### src/rtl/drip_valve_controller.sv
// Drip valve sequencer: enforces minimum on-time, maximum on-time with latched timeout fault,
// dry-tank interlock abort and a mandatory closed hold-off after every drip event.
module drip_valve_controller #(
    parameter int unsigned MIN_ON_CYCLES  = 8,
    parameter int unsigned MIN_OFF_CYCLES = 4,
    parameter int unsigned MAX_ON_CYCLES  = 64,
    parameter int unsigned CNT_W          = 8
) (
    input  logic       clk_i,
    input  logic       reset_i,
    input  logic       drip_state_i,
    input  logic       low_level_indicator_i,
    input  logic       fault_clear_i,
    output logic       valve_o,
    output logic       timeout_o,
    output logic       dry_abort_o,
    output logic [7:0] drip_count_o
);

    if (MIN_ON_CYCLES < 1 || MIN_OFF_CYCLES < 1 || MAX_ON_CYCLES <= MIN_ON_CYCLES ||
        longint'(MAX_ON_CYCLES) > (longint'(1) << CNT_W) - 1) begin : g_bad_params
        $error("drip_valve_controller: illegal parameter set");
    end

    // Terminal counter values; the counter holds cycles already spent in the current state.
    localparam logic [CNT_W-1:0] MinOnLast  = CNT_W'(MIN_ON_CYCLES - 1);
    localparam logic [CNT_W-1:0] MinOffLast = CNT_W'(MIN_OFF_CYCLES - 1);
    localparam logic [CNT_W-1:0] MaxOnLast  = CNT_W'(MAX_ON_CYCLES - 1);

    typedef enum logic [1:0] {
        StIdle,
        StOn,
        StHoldOff,
        StFault
    } state_e;

    state_e           state_q;
    logic [CNT_W-1:0] cnt_q;

    always_ff @(posedge clk_i) begin
        if (reset_i) begin
            state_q      <= StIdle;
            cnt_q        <= '0;
            valve_o      <= 1'b0;
            timeout_o    <= 1'b0;
            dry_abort_o  <= 1'b0;
            drip_count_o <= 8'd0;
        end else begin
            dry_abort_o <= 1'b0;
            unique case (state_q)
                StIdle: begin
                    if (drip_state_i && !low_level_indicator_i) begin
                        state_q <= StOn;
                        cnt_q   <= '0;
                        valve_o <= 1'b1;
                    end
                end
                StOn: begin
                    if (low_level_indicator_i) begin
                        state_q      <= StHoldOff;
                        cnt_q        <= '0;
                        valve_o      <= 1'b0;
                        dry_abort_o  <= 1'b1;
                        drip_count_o <= drip_count_o + 8'd1;
                    end else if (drip_state_i && cnt_q == MaxOnLast) begin
                        state_q      <= StFault;
                        cnt_q        <= '0;
                        valve_o      <= 1'b0;
                        timeout_o    <= 1'b1;
                        drip_count_o <= drip_count_o + 8'd1;
                    end else if (!drip_state_i && cnt_q >= MinOnLast) begin
                        state_q      <= StHoldOff;
                        cnt_q        <= '0;
                        valve_o      <= 1'b0;
                        drip_count_o <= drip_count_o + 8'd1;
                    end else begin
                        // Bounded by MaxOnLast, so this never wraps.
                        cnt_q <= cnt_q + 1'b1;
                    end
                end
                StHoldOff: begin
                    if (cnt_q == MinOffLast) begin
                        state_q <= StIdle;
                        cnt_q   <= '0;
                    end else begin
                        cnt_q <= cnt_q + 1'b1;
                    end
                end
                StFault: begin
                    if (fault_clear_i) begin
                        state_q   <= StHoldOff;
                        cnt_q     <= '0;
                        timeout_o <= 1'b0;
                    end
                end
                default: begin
                    state_q <= StIdle;
                    cnt_q   <= '0;
                    valve_o <= 1'b0;
                end
            endcase
        end
    end

endmodule

### config.mk
export PLATFORM = ihp-sg13g2
export DESIGN_NAME = drip_valve_controller
export DESIGN_NICKNAME = d
export VERILOG_FILES = /design/src/rtl/drip_valve_controller.sv
export SDC_FILE = /design/constraint.sdc
export NUM_CORES = 1
export LEC_CHECK = 0
export BUFFER_PORTS_ARGS = -buffer_cell sg13g2_buf_2
export CELL_PAD_IN_SITES_DETAIL_PLACEMENT = 2
export CELL_PAD_IN_SITES_GLOBAL_PLACEMENT = 2
export CORE_AREA = 20 20 114 89
export DETAILED_ROUTE_END_ITERATION = 16
export DIE_AREA = 0 0 134 109
export PLACE_DENSITY_LB_ADDON = 0.3
export SYNTH_ARGS = -nofsm -noshare
export SYNTH_HDL_FRONTEND = slang
export SYNTH_SLANG_ARGS = --single-unit
### constraint.sdc
create_clock -name clk_i -period 1.6 [get_ports clk_i]
set_clock_uncertainty 0.1 [all_clocks]
set_input_delay 0.16 -clock clk_i [delete_from_list [all_inputs] [get_ports clk_i]]
set_output_delay 0.16 -clock clk_i [all_outputs]
set_load 0.03 [all_outputs]
==> flow_summary.ini, run 1 <==
[finish]
fin_nets = 197
drive_gt1_share_pct = 11.9
area_growth_pct = 15.9
fillers = 425
antenna_cells = 0

[worst_setup_path]
worstSetupStartpointType = flip-flop
crit_slowest_cell = nor4_1
crit_fanout = 6
critical_path.max_stage_delay_ps = 230
crit_type = reg -> reg
cp.arrival_ps = 1410
path_cells = or3_2 -> nor4_1 -> a221oi_1 -> buf_1 -> nand3_1 -> mux2_1
crit_path_end_kind = flip-flop
critical-path-top-delay-family = simple AND/OR/NAND/NOR gates
required_ps = 1580
cp.buffers_inverters = 1

[routing]
wire_per_inst_um = 25.3
via_count = 1111
drt_iter0_drc = 66
routed_wirelength_mm = 4.89
drtAntennaViolNets = 0
metal3_length_mm = 2.20
viasPerCell = 5.76
dr_wl_metal4_um = 13
drc = 0
drt-metal2-wl_mm = 2.68
first_pass_iters = 4

[clock_network]
ctsHoldBuffers = 0
h-tree-depth = 2
clock-sinks = 21
cts_tree = done
cts_resized = 0
clock_path_buffers = 2
clk_latency_ps = 200
clkSlewWorstSetupHoldPaths_ps = 40
postCtsSetupBuffers = 0
cts-root-buf = buf_4
cts_made_buffers = 5

[synth]
syn_area_um2 = 2280
ys_warn_count = 1
synth_area_leader_cell = dfrbpq_1
netlist_top_cells_count = dfrbpq_1, nor3_1, nor2_1
synth_top_area_share_pct = 45.2
syn_avg_cell_area_um2 = 15.5
syn-instance-count = 147
ys_seq_area_share_pct = 45.2
synth_seq_cells = 21
netlist_top_cells_area = dfrbpq_1, nor3_1, nor2_1, a21o_1, xnor2_1
synth_ff_type = dfrbpq_1
ys_types = 29
yosysMostFrequentCell = dfrbpq_1

[hold_path]
hp-class = in -> reg

[timing]
worst_pin_slew_ps = 294
drv_fanout = 0
fin_tns_setup_ps = 0
setup_viol = 0
max-slew-margin-rel_pct = 88.3
rsz0062_at_grt = false
fmaxAchievable_mhz = 698
min_period_ps = 1430
slew_viol_final = 0
fin_crit_sh_pct = 89.5
hold_viol = 0
holdWs_ps = 47.3

[floorplan]
pin_count = 16
die_h_um = 109
num_rows = 17
nWellTaps = 0
core-area_um2 = 6010
initial_utilization_pct = 37.8
die_w_um = 134
die_area_um2 = 14600

[global_route]
grt_pass1_vias = 1260
metal2_usage_pct = 12.1
use_metal4_pct = 0
grt_max_degree = 9
antenna_found_initial = 0
grt.overflow.total = 0
grt_pass1_wl_mm = 7.96
gr-usage-metal3_pct = 7.94
grtUsageTotal_pct = 4.89
grt.busiest_layer = Metal2

[placement]
io_buffers = 15
dp_hpwl_mm = 3.91
place_congestion = 0.484

[power]
power_density_nw_per_um2 = 468
peakVddDrop_mv = 5.48
p_leak_nw = 211

[flow_run]
cap_violations = 0

[outcome]
status = finished, final reports clean
## flip-flops by register name, summed over array words and instances, names as in the netlist
name / flops
valve_o: 1
state_q: 2
drip_count_o: 8
timeout_o: 1
cnt_q: 8
dry_abort_o: 1
## metrics by stage
| step | utilization, % | area (um2) | cells | power, mW | worst slack [ps] |
|---|---|---|---|---|---|
| CTS | 43.9 | 2640 | 193 | 1.24 | 181 |
| floorplan | - | 2420 | 167 | 0.931 | 329 |
| detailed placement | 42.4 | 2550 | 185 | 0.991 | 210 |
| global route | 43.9 | 2640 | 193 | 1.29 | 61.8 |
| global placement | 42.4 | 2550 | 185 | 0.983 | 253 |
| finish | 43.9 | 2640 | 193 | 1.23 | 167 |
## layout by cell type, fill, tap and decap left out, types with 5 or more instances in the layout
cell      Yosys  layout
a21o_1        7       7
o21ai_1       5       5
nor2b_1       5       5
nand3_1       8       8
buf_4         3       5
nor2_1       13      13
nand2_1       8       8
nor4_1        7       7
buf_2         0      15
dfrbpq_1     21      21
xnor2_1       6       6
tiehi         1      21
nor3_1       16      16
inv_1        12      15
a21oi_1       8       8
buf_1         1       8
## final cells by class
class	instances	area (um2)	share of cell area, %
inverter	12	65.3	2.48
sequential	21	1030	39.0
timing repair buffer	23	194	7.36
multi-input combinational	108	1110	42.0
tie	21	152	5.78
clock inverter	3	16.3	0.619
clock buffer	5	72.6	2.75
## power breakdown
group	total (mW)	switching, mW	internal, mW
Combinational	0.211	0.139	0.0715
Sequential	0.774	0.0208	0.753
Clock	0.250	0.129	0.121
Total	1.23	0.289	0.946
## worst paths after layout
path              slack [ps]                            to                  start  cells after the start
setup reg to reg         170  drip_count_o[5]$_SDFFE_PP0P_  cnt_q[3]$_SDFFE_PP0P_                      6
hold / removal            50  drip_count_o[4]$_SDFFE_PP0P_                reset_i                      2
hold reg to reg          220          valve_o$_SDFFE_PP0P_   valve_o$_SDFFE_PP0P_                      2
setup / recovery         170  drip_count_o[5]$_SDFFE_PP0P_  cnt_q[3]$_SDFFE_PP0P_                      6
## per-layer routing
layer   up-vias  part of all wire [%]
Metal4        0                  0.27
Metal1      600                     -
Metal3        4                    45
Metal2      507                    55
Metal5        -                     0
## kinds of logic after synthesis
kind of cell | Yosys count | share of synthesized area (%)
other | 1 | 0.319
XOR/XNOR | 6 | 3.83
AO/OA/AOI/OAI | 24 | 11.5
flip-flops | 21 | 45.2
buffers and inverters | 17 | 5.74
AND/OR/NAND/NOR | 74 | 30.2
multiplexers | 4 | 3.19
(Power assumes the default switching activity.)
==> run 2, diff against run 1 <==
--- a/config.mk
+++ b/config.mk
@@ -5,12 +5,12 @@
 export SDC_FILE = /design/constraint.sdc
 export NUM_CORES = 1
 export LEC_CHECK = 0
-export BUFFER_PORTS_ARGS = -buffer_cell sg13g2_buf_2
 export CELL_PAD_IN_SITES_DETAIL_PLACEMENT = 2
 export CELL_PAD_IN_SITES_GLOBAL_PLACEMENT = 2
-export CORE_AREA = 20 20 114 89
+export CORE_AREA = 20 20 112 88
 export DETAILED_ROUTE_END_ITERATION = 16
-export DIE_AREA = 0 0 134 109
+export DIE_AREA = 0 0 132 108
+export DONT_BUFFER_PORTS = 1
 export PLACE_DENSITY_LB_ADDON = 0.3
 export SYNTH_ARGS = -nofsm -noshare
 export SYNTH_HDL_FRONTEND = slang
==> flow_summary.ini, run 2 (synthesized netlist as in run 1, its figures left out) <==
[outcome]
status = finished, final reports clean

[finish]
area_growth_pct = 12.4
reg_top3 = cnt_q: 8 flops, drip_count_o: 8 flops, state_q: 2 flops
fin_nets = 187
layout_common_cells = dfrbpq_1, tiehi, nor3_1, inv_1, nor2_1
finish.utilization_pct = 43.4
drive_gt1_share_pct = 4.37
antenna_cells = 0

[power]
power_density_nw_per_um2 = 482
peakVddDrop_mv = 2.40
p_leak_nw = 211

[floorplan]
nWellTaps = 0
num_rows = 17
pin_count = 16
initial_utilization_pct = 38.6
die_area_um2 = 14300
die_h_um = 108
die_w_um = 132
core-area_um2 = 5890

[timing]
hold_viol = 0
holdWs_ps = 23.0
slew_viol_final = 0
drv_fanout = 0
fin_crit_sh_pct = 91.8
max-slew-margin-rel_pct = 87.9
min_period_ps = 1470
worst_pin_slew_ps = 304
rsz0062_at_grt = false
fmaxAchievable_mhz = 681
setup_viol = 0
fin_tns_setup_ps = 0

[worst_setup_path]
crit_path_end_kind = flip-flop
crit_fanout = 8
crit_path_frequent_cell = nand3_1
cp.buffers_inverters = 1
critical-path-top-delay-family = simple AND/OR/NAND/NOR gates
r2r_slack_ps = 130
crit_type = reg -> reg
required_ps = 1570
path_cells = and4_1 -> nand3_1 -> a221oi_1 -> buf_1 -> nand3_1 -> mux2_1
worstSetupStartpointType = flip-flop
cp.arrival_ps = 1440
crit_slowest_cell = dfrbpq_1
critical_path.max_stage_delay_ps = 250

[clock_network]
clock-sinks = 21
cts-root-buf = buf_4
clkSlewWorstSetupHoldPaths_ps = 50
clock_path_buffers = 2
clk_latency_ps = 190
cts_made_buffers = 5
cts_resized = 0
ctsHoldBuffers = 2
cts_tree = done
h-tree-depth = 2
postCtsSetupBuffers = 0

[global_route]
grtUsageTotal_pct = 5.13
antenna_found_initial = 0
grt.overflow.total = 0
grt_max_degree = 13
grt_pass1_vias = 1216
grt_pass1_wl_mm = 8.28

[routing]
wire_per_inst_um = 27.6
first_pass_iters = 5
viasPerCell = 5.96
drt_iter0_drc = 84
via_count = 1091
routed_wirelength_mm = 5.05
drtAntennaViolNets = 0
drc = 0

[placement]
io_buffers = 0
place_congestion = 0.463
dp_hpwl_mm = 3.89

[flow_run]
cap_violations = 0

[hold_path]
hp-class = in -> reg
run 2: changes by cell type in the layout (fill, tap and decap cells not counted):
cell,delta
buf_2,-15
dlygate4sd3_1,+2
buf_1,+3
run 2: area by class of cell:
cell class,instances,area [um2]
Tie cell,21,152
Sequential cell,21,1030
Timing Repair Buffer,13,112
Clock buffer,5,72.6
Clock inverter,3,16.3
Multi-Input combinational cell,108,1110
Fill cell,399,3330
Inverter,12,65.3
run 2: where the power goes:
| group | internal (mW) | total [mW] | switching, mW |
|---|---|---|---|
| clock network | 0.121 | 0.251 | 0.130 |
| registers | 0.753 | 0.782 | 0.0290 |
| logic | 0.0696 | 0.198 | 0.128 |
run 2: worst min-delay path, cell delays in order:
cell	delay, ps
nor2b_1	40
o21ai_1	50
inv_1	30
run 2: per-stage QoR:
step	instances	total power, mW	instance area (um2)	setup slack [ps]
after floorplan	167	0.931	2420	329
after global placement	171	0.974	2420	231
after detailed placement	171	0.979	2420	157
after CTS	181	1.23	2540	131
after global routing	183	1.29	2560	3.87
final	183	1.23	2560	132
run 2: path summary, 6_finish.rpt:
check	from	endpoint	cells after the start
min reg2reg	cnt_q[7]$_SDFFE_PP0P_	cnt_q[7]$_SDFFE_PP0P_	2
max reg2reg	cnt_q[5]$_SDFFE_PP0P_	drip_count_o[5]$_SDFFE_PP0P_	6
min	reset_i	timeout_o$_SDFFE_PP0P_	3
max	cnt_q[5]$_SDFFE_PP0P_	drip_count_o[5]$_SDFFE_PP0P_	6
run 2: routing by layer:
layer	global-route usage [%]	vias to the layer above	wire length, um
Metal4	0	0	42
Metal2	12.3	502	2660
Metal3	8.63	7	2350
Metal5	0	-	0
Metal1	-	582	-
==> run 3, diff against run 2 <==
--- a/config.mk
+++ b/config.mk
@@ -7,11 +7,12 @@
 export LEC_CHECK = 0
 export CELL_PAD_IN_SITES_DETAIL_PLACEMENT = 2
 export CELL_PAD_IN_SITES_GLOBAL_PLACEMENT = 2
-export CORE_AREA = 20 20 112 88
+export CORE_AREA = 20 20 97 100
 export DETAILED_ROUTE_END_ITERATION = 16
-export DIE_AREA = 0 0 132 108
+export DIE_AREA = 0 0 117 120
 export DONT_BUFFER_PORTS = 1
 export PLACE_DENSITY_LB_ADDON = 0.3
+export RECOVER_POWER = 100
 export SYNTH_ARGS = -nofsm -noshare
 export SYNTH_HDL_FRONTEND = slang
 export SYNTH_SLANG_ARGS = --single-unit
==> flow_summary.ini, run 3 (synthesized netlist as in run 1, its figures left out) <==
[worst_setup_path]
r2r-start = cnt_q[5]$_SDFFE_PP0P_
r2r_slack_ps = 140
ff2ff_path_depth = 6
cp.arrival_ps = 1420
crit_fanout = 6
crit_type = reg -> reg
crit_slowest_cell = a221oi_1
path_cells = and4_1 -> nand3_1 -> a221oi_1 -> buf_1 -> nand3_1 -> a21oi_1
worstSetupStartpointType = flip-flop
required_ps = 1550
timing.rr.end = drip_count_o[3]$_SDFFE_PP0P_
crit_path_end_kind = flip-flop
crit_path_frequent_cell = nand3_1
critical_path.max_stage_delay_ps = 280

[finish]
area_growth_pct = 12.8
fillers = 404
stdcell_area_um2 = 2570
antenna_cells = 0
drive_gt1_share_pct = 3.80
regArea_um2 = 1030
fin_nets = 188
layout_common_cells = dfrbpq_1, tiehi, nor3_1, inv_1, nor2_1
final_cells = 184
reg_top3 = cnt_q: 8 flops, drip_count_o: 8 flops, state_q: 2 flops
finish.utilization_pct = 44.2
multi_input_area_um2 = 1100

[clock_network]
cts-root-buf = buf_4
cts_made_buffers = 5
clock-sinks = 21
clock_path_buffers = 2
h-tree-depth = 2
cts_resized = 0
cts_tree = done
clkSlewWorstSetupHoldPaths_ps = 50
clk_latency_ps = 190

[placement]
preCtsSetupSlack_ps = 152
dp_hpwl_mm = 3.67
dp_cells = 171
place_congestion = 0.468
placed_cell_area_um2 = 2420
io_buffers = 0

[floorplan]
die_area_um2 = 14000
die_h_um = 120
num_rows = 20
pin_count = 16
nWellTaps = 0
core-area_um2 = 5810
die_w_um = 117
initial_utilization_pct = 39.2

[power]
total_power_mw = 1.23
p_leak_nw = 203
peakVddDrop_mv = 2.50
power_density_nw_per_um2 = 478

[global_route]
grtUsageTotal_pct = 4.80
grt.overflow.total = 0
grt_pass1_wl_mm = 7.50
grt_max_degree = 13
antenna_found_initial = 0
grt_pass1_vias = 1169

[timing]
fin_ws_ps = 137
fin_crit_sh_pct = 91.5
drv_fanout = 0
holdWs_ps = 24.5
setup_viol = 0
fmaxAchievable_mhz = 683
hold_viol = 0
fin_tns_setup_ps = 0
worst_pin_slew_ps = 350
max-slew-margin-rel_pct = 86.0
min_period_ps = 1460
rsz0062_at_grt = false
slew_viol_final = 0

[routing]
dr_wl_metal4_um = 47
drt_iter0_drc = 52
wire_per_inst_um = 26.6
first_pass_iters = 4
drc = 0
drt-metal2-wl_mm = 2.66
viasPerCell = 6.03
drtAntennaViolNets = 0
via_count = 1109
metal3_length_mm = 2.18
routed_wirelength_mm = 4.89

[hold_path]
hp-class = in -> reg
min_to = drip_count_o[1]$_SDFFE_PP0P_
worstHoldStart = reset_i
hold_depth = 2

[flow_run]
cap_violations = 0

[outcome]
status = finished, final reports clean
==> run 3: metal layers <==
metal	vias up	share of wire [%]	global-route usage, %
Metal1	586	-	-
Metal4	0	0.96	0
Metal3	14	45	7.86
Metal2	509	54	11.9
Metal5	-	0	0
==> run 3: power by group <==
part | internal [mW] | switching, mW
Sequential | 0.753 | 0.0278
Combinational | 0.0719 | 0.124
Clock | 0.121 | 0.129
Total | 0.946 | 0.281
==> run 3: worst max-delay path by stage <==
stage | from | to
6_report | cnt_q[5]$_SDFFE_PP0P_ | drip_count_o[3]$_SDFFE_PP0P_
5_1_grt | cnt_q[5]$_SDFFE_PP0P_ | drip_count_o[3]$_SDFFE_PP0P_
3_5_place_dp | cnt_q[5]$_SDFFE_PP0P_ | drip_count_o[3]$_SDFFE_PP0P_
2_1_floorplan | cnt_q[5]$_SDFFE_PP0P_ | drip_count_o[5]$_SDFFE_PP0P_
3_3_place_gp | cnt_q[5]$_SDFFE_PP0P_ | drip_count_o[1]$_SDFFE_PP0P_
4_1_cts | cnt_q[5]$_SDFFE_PP0P_ | drip_count_o[3]$_SDFFE_PP0P_
==> run 3: timing repair <==
action | CTS | global route
endpoints found under the setup margin | 0 | 1
setup buffers | 0 | 0
hold buffers | 3 | 0
hold endpoints to repair | 12 | 0
==> run 3: cell type report <==
cell class | count | area share [%]
clock buffers | 5 | 2.83
clock inverters | 3 | 0.636
inverters | 12 | 2.55
multi-input cells | 108 | 42.9
flip-flops and latches | 21 | 40.1
tie cells | 21 | 5.94
repair buffers | 14 | 5.02
==> run 3: worst max-delay path, delay by kind of cell, from the launching register on <==
| family | cells | cell delay [ps] |
|---|---|---|
| AND/OR/NAND/NOR | 3 | 420 |
| buffers and inverters | 1 | 170 |
| flip-flops | 1 | 230 |
| AO/OA/AOI/OAI | 2 | 400 |
